**config.mk**
```make
export PLATFORM = ihp-sg13g2
export DESIGN_NAME = sub_one_14b
export DESIGN_NICKNAME = d
export VERILOG_FILES = /design/src/rtl/sub_one_14b.sv
export SDC_FILE = /design/constraint.sdc
export NUM_CORES = 1
export LEC_CHECK = 0
export ABC_AREA = 1
export BUFFER_PORTS_ARGS = -buffer_cell sg13g2_buf_2
export CAP_MARGIN = 25
export CELL_PAD_IN_SITES_DETAIL_PLACEMENT = 1
export CELL_PAD_IN_SITES_GLOBAL_PLACEMENT = 1
export CORE_MARGIN = 17
export CORE_UTILIZATION = 35
export DETAILED_ROUTE_END_ITERATION = 8
export PLACE_DENSITY = 0.8
export SETUP_SLACK_MARGIN = 0.5
export SLEW_MARGIN = 20
export SYNTH_ARGS = -nofsm -noshare
export SYNTH_HDL_FRONTEND = slang
export SYNTH_SLANG_ARGS = --single-unit
```
**constraint.sdc**
```tcl
create_clock -name clk -period 1.65 [get_ports clk]
set_input_delay 0.33 -clock clk [delete_from_list [all_inputs] [get_ports clk]]
set_output_delay 0.33 -clock clk [all_outputs]
set_load 0.03 [all_outputs]
```
**src/rtl/sub_one_14b.sv**
```systemverilog
// -----------------------------------------------------------------------------
// sub_one_14b
//   Decrement-by-one unit for the stack-machine datapath, used for
//   stack-pointer and counter decrement. Produces a - 1 (mod 2^WIDTH)
//   combinationally, together with a borrow flag (a was zero, so the result
//   wrapped) and a zero flag (the result is zero). A registered copy of all
//   three is kept for pipelined consumers.
//
// Ports
//   clk      : rising-edge clock for the registered outputs
//   rst_n    : synchronous, active-low reset of the registered outputs
//   a        : operand
//   en       : capture enable for the registered outputs
//   s        : combinational a - 1, wrapping modulo 2^WIDTH
//   borrow   : combinational, 1 when a == 0
//   zero     : combinational, 1 when s == 0 (a == 1)
//   s_q      : registered s
//   borrow_q : registered borrow
//   zero_q   : registered zero
// -----------------------------------------------------------------------------
module sub_one_14b #(
    parameter int WIDTH = 14
) (
    input  logic             clk,
    input  logic             rst_n,
    input  logic [WIDTH-1:0] a,
    input  logic             en,
    output logic [WIDTH-1:0] s,
    output logic             borrow,
    output logic             zero,
    output logic [WIDTH-1:0] s_q,
    output logic             borrow_q,
    output logic             zero_q
);

    // Borrow chain: b_chain[i] is the borrow into bit i. Injecting a borrow
    // into bit 0 subtracts one. The borrow ripples upward through the
    // trailing zeros of a and stops at the lowest set bit, so that bit is
    // cleared, the bits below it are set, and the bits above are unchanged.
    logic [WIDTH:0] b_chain;

    assign b_chain[0] = 1'b1;

    for (genvar i = 0; i < WIDTH; i++) begin : g_borrow_chain
        assign s[i]           = a[i] ^ b_chain[i];
        assign b_chain[i + 1] = ~a[i] & b_chain[i];
    end

    // A borrow out of the top bit only happens when every bit of a is zero.
    assign borrow = b_chain[WIDTH];
    assign zero   = ~|s;

    // Next-state for the registered copy: capture when enabled, else hold.
    logic [WIDTH-1:0] s_d;
    logic             borrow_d;
    logic             zero_d;

    always_comb begin
        // NOTE: every signal gets a default first so no path leaves it
        // unassigned, which would otherwise infer a latch.
        s_d      = s_q;
        borrow_d = borrow_q;
        zero_d   = zero_q;
        if (en) begin
            s_d      = s;
            borrow_d = borrow;
            zero_d   = zero;
        end
    end

    // Reset is sampled on the clock edge and takes priority over en.
    always_ff @(posedge clk) begin
        if (!rst_n) begin
            // NOTE: non-blocking assignments for all state, so every register
            // samples the values from before the edge regardless of order.
            s_q      <= '0;
            borrow_q <= 1'b0;
            zero_q   <= 1'b0;
        end else begin
            s_q      <= s_d;
            borrow_q <= borrow_d;
            zero_q   <= zero_d;
        end
    end

endmodule

```
# == Word level (Yosys, flattened, before mapping) ==
# Cells that the tools add are included.
# totals
regBits,16
in_bits,17
out_inout_bits,32
wordCells,45
# classes
bitwise,40
n_reduce_logical,2
# ops
op,count
$not A1 Y1,14
$reduce_or A14 Y1,1
$and A1 B1 Y1,13
$xor A1 B1 Y1,13
$logic_not A1 Y1,1

# == Longest topological paths before layout ==
# Gate-level depths: netlist of the first run.
# depth
ltp_word,16
depth_mapped,10
depth_no_buf,10

# == Worst setup path before layout of the first run ==
# No wires, ideal clock.
# synth_path
path_type,input to output
from,in a[0]
to,out zero
arrival_time_ps,1426
required_ps,1320
setup_slack_ps,-106
cell_stages,10
n_path_buf,0
cell_sequence,nor2_2 nand3_1 nor3_2 nand2_1 nand2_1 nand2_1 nor2_1 nor2b_1 nand3_1 inv_1
# synth_between
word_cells_on_any_way,28
classes_between,bitwise: 26; reduce/logical: 2
# synth_rtl
item,line,text
start: declaration,26,"input logic [WIDTH-1:0] a,"
$not A1 Y1,46,assign b_chain[i + 1] = ~a[i] & b_chain[i];
$and A1 B1 Y1 (7 in a row),46,
$xor A1 B1 Y1,45,assign s[i] = a[i] ^ b_chain[i];
net s[8],28,"output logic [WIDTH-1:0] s,"
$reduce_or A14 Y1,51,assign zero = ~|s;
$logic_not A1 Y1,51,
end: declaration,30,"output logic zero,"
# The timed path passes the listed nets, and every way through them passes these cells.

# == Worst setup path in the final report of the first run ==
# layout_path
from,in a[0]
to,out zero
# layout_between
elab_chain_len,16
word_cells_on_any_way,28
classes_between,bitwise: 26; reduce/logical: 2
# layout_lines
item,line
$not A1 Y1 *,46
$and A1 B1 Y1 (12 in a row),46
$xor A1 B1 Y1,45
$reduce_or A14 Y1 *,51
$logic_not A1 Y1 *,51
# Mark *: on every way between the ends. The rest lies on a longest branch, timed or not.

==> qor.txt, run 1 <==
Worst R2R Start = s_q[11]
Crit path DAT = 1.71 ns
Max-slew headroom = 91.25%
Deepest clock path buffer count = 2
Setup WS post-layout = -0.3895 ns
Worst hold path class = in2reg
Htree depth = 2
Fmax = 0.4903 GHz
Initial DRC Count = 149
Layout area overhead = 98.33%
Skew-Pair Late Insertion Delay = 0.18 ns
Inserted Clock Buffers = 5
Core area = 4768 um^2
Worst hold endpoint = zero_q
Most common cell after layout, fill and taps aside = buf_1
Synth Cell Area = 1735 um^2
Min Tclk post-route = 2.040 ns
Hold buffer count at cts = 0
Fin Clk Skew = 0 ns
Most frequent cells in the layout = buf_1, buf_2, nor2_2, o21ai_1, buf_8
Top FF cell, synth = dfrbpq_1
Yosys warning count = 1
DRT Wirelength = 9185 um
Critical Path Most Common Cell = nand3_1
Die Wd = 104.4 um
Total grt overflow = 0
Die height = 104.4 um
DRC = 0
CTS tree = built
DRT Pass-1 Iters = 4
Share of cells above drive strength 1 = 44.65%
Die area = 10900 um^2
Placed cell areas = 2433 um^2
Final Max Slew Viols = 0
Top cells by area, synth = dfrbpq_1, o21ai_1, nor2_1
Hold Startpoint = rst_n
Number of synthesized register bits = 16
Vias per cell = 5.941
Pins over their fanout limit = 0
Worst-path fanout max = 3
Input/output buffers = 48
Worst setup path class = in2out
Synth area leader = dfrbpq_1
Register area share after synthesis = 45.19%
Leak = 78.21 nW
Failing checks = negative setup slack
N_diodes = 0
Vias = 1610
Cells on Worst Hold Path = 3
Power density cells = 304.8 nW/um^2
Crit end category = output port
Dpl ws = -0.1486 ns
Routability Congestion = 0.4979
Final Hold Slack = 0.3412 ns
Crit path launch type = input pin
GR Util All Layers = 9.439%
Clock transition at the registers of the reported paths = 0.03 ns
CTS root buf = buf_4
Worst reg2reg path depth = 2
Buf/Inv on CP = 5
Antenna violation net count after detailed routing = 0
NumNets Final = 290
Tap cells = 0
Fin area = 3440 um^2
Cell Count, Final, Fillers Out = 271
Max cap viols = 0
Reg2reg end = s_q[11]
First-pass GRT wire length = 10890 um
RSZ-0062 raised after global routing = true
Post-DP HPWL = 4279 um
Clock sinks = 16
CP Data Required Time = 1.32 ns
Initial antenna violation count = 0
Placed insts = 211
Largest net degree at the start of global routing = 9
Post-Synthesis Cells = 125
Hold Violations, Final = 0
Crit-path max cell delay = 0.19 ns
Final setup viols = 14
Slew of the pin with the lowest slew margin = 0.2193 ns
Critical Path Slowest Stage Cell = nand4_1
Worst path top cell family by delay = simple AND/OR/NAND/NOR gates
Number of library cell types mapped by synthesis = 21
Vias in the first global route = 1488
Worst IR drop on VDD = 0.001948 V
Num rows = 18
Yosys top cell area share = 45.19%
Total I/O pin count = 49
CP Cell Sequence = buf_16 -> nor2_2 -> nand3_1 -> nor3_2 -> nand4_1 -> buf_2 -> nor2_2 -> nand3_1 -> nand3_1 -> buf_1 -> inv_2 -> buf_8
Status = finished, violations left
Avg WL per Cell = 33.89 um
Syn avg cell area = 13.88 um^2
Initial core utilization = 36.38%
R2r setup slk = 1.05 ns
Setup TNS = -3.206 ns
Part of the cycle the worst path needs = 123.6%
-- tightest hold or removal path: cells and delay by family --
family / cells / cell delay, ns
buffers and inverters: 1 / 0.08
AOI/OAI and AO/OA: 2 / 0.08
-- stage by stage --
step	utilization, %	power (mW)
2_1_floorplan	-	0.6633
3_3_place_gp	51.03	0.7312
3_5_place_dp	51.03	0.7383
4_1_cts	65.49	0.9906
5_1_grt	72.15	1.093
6_report	72.15	1.049
-- cell type report --
class / count / area [um^2]
clock buffers: 5 / 72.58
fillers: 339 / 1328
inverters: 19 / 121.6
multi-input cells: 84 / 892.7
flip-flops and latches: 16 / 783.8
tie cells: 16 / 116.1
repair buffers: 131 / 1453
-- cell usage after synthesis (all sizes together) (2+ instances only) --
cell type,instances
a21oi,9
buf,5
dfrbpq,16
inv,19
nand2,17
nand3,6
nand4,3
nor2,21
nor3,3
nor4,2
o21ai,17
xnor2,4
-- routing by layer --
metal	share of wire [%]	wire length, um	global-route usage [%]	vias to the layer above
Metal5	0	0	0	-
Metal1	-	-	-	692
Metal4	13	1237	1.079	0
Metal3	35	3171	11.41	133
Metal2	52	4776	27.60	785
-- timing repair --
action,4_1_cts,5_1_grt
pin swaps,14,15
endpoints found under the setup margin,22,27
setup buffers,40,15
gates resized for setup,49,38
-- state kept, by name (all words and copies together), names as in the netlist --
| register | cells |
|---|---|
| s_q | 14 |
| borrow_q | 1 |
| zero_q | 1 |
-- how the worst max path moves through the flow --
stage / start / end / slack, ns / depth (start not counted)
2_1_floorplan: a[0] / zero / -0.09 / 9
3_3_place_gp: a[0] / zero / -0.1 / 11
3_5_place_dp: a[0] / zero / -0.15 / 11
4_1_cts: a[1] / zero / -0.07 / 13
5_1_grt: a[0] / zero / -0.46 / 12
6_report: a[0] / zero / -0.39 / 12
-- power by group --
part | switching (mW) | internal (mW)
clock network | 0.0994 | 0.111
logic | 0.157 | 0.119
registers | 0.0110 | 0.552
-- cell families after synthesis --
family | after synthesis | synth area share, %
and+or+nand+nor | 53 | 26.15
AOI/OAI and AO/OA | 26 | 13.60
buffers and inverters | 24 | 10.46
DFF | 16 | 45.19
xor gates and xnor gates | 5 | 4.184
other | 1 | 0.4184
No activity file was read; power rests on OpenSTA's default activity.
==> run 2, diff against run 1 <==
clock period = 2.2 ns   (was 1.65 ns; I/O delays follow)
==> qor.txt, run 2 (synthesis gave the netlist of run 1 again) <==
Status = finished, final reports clean
Largest Register = s_q
Placed cell areas = 2261 um^2
Vias in the first global route = 1195
Post-DP HPWL = 3824 um
Fin Clk Skew = 0 ns
WL Metal4 = 261 um
Worst IR drop on VDD = 0.001380 V
Placed insts = 189
Largest register FFs = 14
Die Wd = 104.4 um
Vias = 1235
Clock sinks = 16
Most common cell after layout, fill and taps aside = buf_2
Routability Congestion = 0.4938
Largest net degree at the start of global routing = 9
Num rows = 18
CP Data Required Time = 1.76 ns
Switch Pwr = 0.1730 mW
Largest regs = s_q (14), borrow_q (1), zero_q (1)
Clock transition at the registers of the reported paths = 0.04 ns
Power, Total = 0.7347 mW
Worst R2R Start = s_q[11]
Hold Startpoint = s_q[10]
Die height = 104.4 um
Dpl ws = 0.05883 ns
Final setup viols = 0
Metal3 wire length = 2179 um
NumNets Final = 251
Crit end category = output port
Logic pwr share = 21.5%
Power density cells = 252.3 nW/um^2
N_diodes = 0
GR Util All Layers = 7.297%
RSZ-0062 raised after global routing = true
Skew-Pair Late Insertion Delay = 0.19 ns
CTS root buf = buf_4
Part of the cycle the worst path needs = 94.40%
Die area = 10900 um^2
Setup WS post-layout = 0.1232 ns
Total I/O pin count = 49
Initial DRC Count = 106
Worst setup path class = in2out
Fin area = 2912 um^2
Htree depth = 2
Sequential share of power = 57.2%
Crit path DAT = 1.64 ns
Initial antenna violation count = 0
Hold buffer count at cts = 0
Input/output buffers = 48
Max cap viols = 0
DRC = 0
Share of cells above drive strength 1 = 37.07%
Clk network pwr share = 21.3%
Leak = 107.5 nW
Avg WL per Cell = 27.37 um
DRT Pass-1 Iters = 4
Fmax = 0.4815 GHz
CP startpoint = a[1]
Layout area overhead = 67.89%
CTS tree = built
Antenna violation net count after detailed routing = 0
Min Tclk post-route = 2.077 ns
Total grt overflow = 0
Tap cells = 0
Max-slew headroom = 92.97%
Inserted Clock Buffers = 5
Final Max Slew Viols = 0
WL Metal2 = 3908 um
Initial core utilization = 36.38%
Deepest clock path buffer count = 2
Setup TNS = 0 ns
DRT Wirelength = 6349 um
Worst hold path class = reg2reg
Cell Count, Final, Fillers Out = 232
Worst-path fanout max = 3
Sw frac = 23.54%
Pins over their fanout limit = 0
Most frequent cells in the layout = buf_2, buf_1, o21ai_1
Int Pwr = 0.5616 mW
Crit path launch type = input pin
Vias per cell = 5.323
Slew of the pin with the lowest slew margin = 0.1763 ns
Hold Violations, Final = 0
Core area = 4768 um^2
Fillers = 363
First-pass GRT wire length = 8488 um
-- run 2: cell count changes in the layout (fill, tap and decap cells not counted), sizes merged --
cell  delta
buf     -39
-- run 2: what timing repair did --
| item | CTS | global route |
|---|---|---|
| setup buffers | 23 | 15 |
| endpoints found under the hold margin | 0 | 0 |
| setup endpoints to repair | 9 | 10 |
| pin swaps | 16 | 8 |
| gates resized for setup | 29 | 13 |
-- run 2: path summary, 6_finish.rpt --
check / endpoint / slack, ns / cells after the start
worst min register to register: s_q[10] / 0.33 / 2
worst max-delay path: s[13] / 0.12 / 12
worst min-delay path: s_q[10] / 0.33 / 2
worst max register to register: s_q[11] / 1.64 / 2
-- run 2: layer usage --
layer,track usage (%),part of all wire (%)
Metal2,21.93,62
Metal3,8.990,34
Metal4,0,4.1
Metal5,0,0
-- run 2: cell type report --
| type | instances | area [um^2] | area share (%) |
|---|---|---|---|
| Sequential cell | 16 | 783.8 | 26.92 |
| Tie cell | 16 | 116.1 | 3.988 |
| Inverter | 19 | 114.3 | 3.925 |
| Multi-Input combinational cell | 84 | 805.6 | 27.66 |
| Clock buffer | 5 | 72.58 | 2.492 |
| Timing Repair Buffer | 92 | 1020 | 35.02 |
-- run 2: power by group through the flow --
| stage | registers (mW) | clock network (mW) | logic [mW] |
|---|---|---|---|
| final | 0.420 | 0.157 | 0.158 |
| after floorplan | 0.441 | 0 | 0.0562 |
| after global placement | 0.423 | 0 | 0.119 |
| after global routing | 0.421 | 0.176 | 0.170 |
| after CTS | 0.420 | 0.157 | 0.145 |
| after detailed placement | 0.424 | 0 | 0.122 |
-- run 2: metrics by stage --
step / hold WS (ns) / utilization [%]
2_1_floorplan: 0.3893 / -
3_3_place_gp: 0.3145 / 47.41
3_5_place_dp: 0.3148 / 47.41
4_1_cts: 0.3297 / 57.69
5_1_grt: 0.3534 / 61.07
6_report: 0.3305 / 61.07
-- run 2: critical path, stage by stage --
cell,delay [ns]
buf_16,0.06
nor2_2,0.07
nand3_1,0.12
nor3_2,0.14
buf_1,0.10
nand4_1,0.09
buf_2,0.12
nor2_2,0.06
nand3_1,0.16
nand2_1,0.11
nand2_2,0.08
buf_8,0.10
==> run 3, diff against run 2 <==
--- a/config.mk
+++ b/config.mk
@@ -17,2 +17,3 @@
 export SETUP_SLACK_MARGIN = 0.5
+export SKIP_LAST_GASP = 1
 export SLEW_MARGIN = 20
==> constraint.sdc (replaced) <==
create_clock -name clk -period 2.2 [get_ports clk]
set_input_delay 0 -clock clk [delete_from_list [all_inputs] [get_ports clk]]
set_output_delay 0 -clock clk [all_outputs]
set_load 0.03 [all_outputs]
==> qor.txt, run 3 (synthesis gave the netlist of run 1 again) <==
Sw frac = 22.45%
Metal3 wire length = 1811 um
Post_cts resized = 0
Skew-Pair Late Insertion Delay = 0.18 ns
Worst reg2reg path depth = 2
Crit-path max cell delay = 0.22 ns
Setup WS post-layout = 0.8910 ns
Worst-path fanout max = 5
Critical Path Slowest Stage Cell = nand3_1
Tap cells = 0
CTS root buf = buf_4
Fillers = 375
Fin area = 2361 um^2
Part of the cycle the worst path needs = 59.50%
Power, Total = 0.6956 mW
DRT Pass-1 Iters = 4
Vias per cell = 4.878
Setup TNS = 0 ns
Fmax = 0.7639 GHz
Antenna violation net count after detailed routing = 0
Min Tclk post-route = 1.309 ns
Max cap viols = 0
Clock transition at the registers of the reported paths = 0.04 ns
Status = finished, final reports clean
First-pass GRT wire length = 7041 um
Max-slew headroom = 91.27%
Hold Violations, Final = 0
Worst setup path class = in2out
Register area = 783.8 um^2
Crit end category = output port
Worst IR drop on VDD = 0.001187 V
Crit path DAT = 1.31 ns
Dpl ws = 0.8053 ns
Worst hold path class = in2reg
Final setup viols = 0
Core area = 4768 um^2
Largest net degree at the start of global routing = 9
Largest register FFs = 14
Largest Register = s_q
Hold Startpoint = a[2]
N_diodes = 0
Multi-input gate area = 762.0 um^2
Sequential share of power = 60.4%
Share of cells above drive strength 1 = 31.63%
WL Metal4 = 25 um
Worst R2R Start = s_q[1]
DRT Wirelength = 4528 um
Total grt overflow = 0
Inserted Clock Buffers = 5
Placed cell areas = 2239 um^2
Crit path launch type = input pin
Routability Congestion = 0.5273
Avg WL per Cell = 23.10 um
Logic pwr share = 17.7%
CTS tree = built
Initial core utilization = 36.38%
Most frequent cells in the layout = buf_2, inv_1, o21ai_1
CP Data Required Time = 2.20 ns
CP Cell Sequence = buf_2 -> nor2_2 -> nand3_1 -> nor3_2 -> nand4_1 -> nor2_2 -> nand4_1 -> nand2_2 -> buf_2
Die area = 10900 um^2
Input/output buffers = 48
Vias in the first global route = 1052
Die Wd = 104.4 um
Initial antenna violation count = 0
Leak = 138.2 nW
Clock sinks = 16
Htree depth = 2
NumNets Final = 215
Largest regs = s_q (14), borrow_q (1), zero_q (1)
Layout area overhead = 36.09%
Slew of the pin with the lowest slew margin = 0.2190 ns
# Post-CTS Setup Buffers = 0
Total I/O pin count = 49
Clk network pwr share = 22.0%
Deepest clock path buffer count = 2
Pins over their fanout limit = 0
Reg2reg end = s_q[1]
Num rows = 18
Hold buffer count at cts = 3
RSZ-0062 raised after global routing = false
R2r setup slk = 1.74 ns
Fin Clk Skew = 0 ns
Cells on Worst Hold Path = 3
Int Pwr = 0.5392 mW
DRC = 0
Switch Pwr = 0.1562 mW
Power density cells = 294.7 nW/um^2
Vias = 956
WL Metal2 = 2691 um
Die height = 104.4 um
Initial DRC Count = 41
Worst hold endpoint = s_q[2]
Post-DP HPWL = 3825 um
GR Util All Layers = 6.061%
Final Max Slew Viols = 0
Most common cell after layout, fill and taps aside = buf_2
## run 3: critical path: cells and delay by family
family	cells	cell delay, ns
buffers and inverters	2	0.21
and+or+nand+nor	7	1.09
## run 3: through the flow
step	std cells	hold WS, ns	util, %
after floorplan	140	0.07626	-
after global placement	188	0.1621	46.96
after detailed placement	188	0.1716	46.96
after CTS	196	0.09210	49.51
after global routing	196	0.08837	49.51
final	196	0.08840	49.51
## run 3: routing by layer
layer | vias to the layer above | share of wire, % | track usage [%]
Metal5 | - | 0 | 0
Metal4 | 0 | 0.55 | 0
Metal3 | 4 | 40 | 8.856
Metal2 | 412 | 59 | 16.36
Metal1 | 540 | - | -
## run 3: layout make-up
class,instances,area share [%]
flip-flops and latches,16,33.21
multi-input cells,84,32.28
repair buffers,56,22.06
clock buffers,5,3.075
tie cells,16,4.919
inverters,19,4.458
## run 3: power by group through the flow
| stage | sequential, mW | combinational [mW] | clock (mW) |
|---|---|---|---|
| final | 0.420 | 0.123 | 0.153 |
| after global routing | 0.422 | 0.135 | 0.169 |
| after detailed placement | 0.424 | 0.121 | 0 |
| after CTS | 0.420 | 0.125 | 0.156 |
| after floorplan | 0.441 | 0.0555 | 0 |
| after global placement | 0.423 | 0.118 | 0 |
## run 3: how the worst max path moves through the flow
| stage | startpoint | cells past startpoint | slack [ns] | endpoint |
|---|---|---|---|---|
| finish | a[0] | 9 | 0.89 | s[13] |
| global route | a[1] | 11 | 0.71 | zero |
| CTS | a[0] | 9 | 0.88 | s[13] |
| detailed placement | a[0] | 10 | 0.81 | s_q[13] |
| global placement | a[0] | 10 | 0.90 | s_q[13] |
| floorplan | a[0] | 10 | 1.03 | s_q[13] |
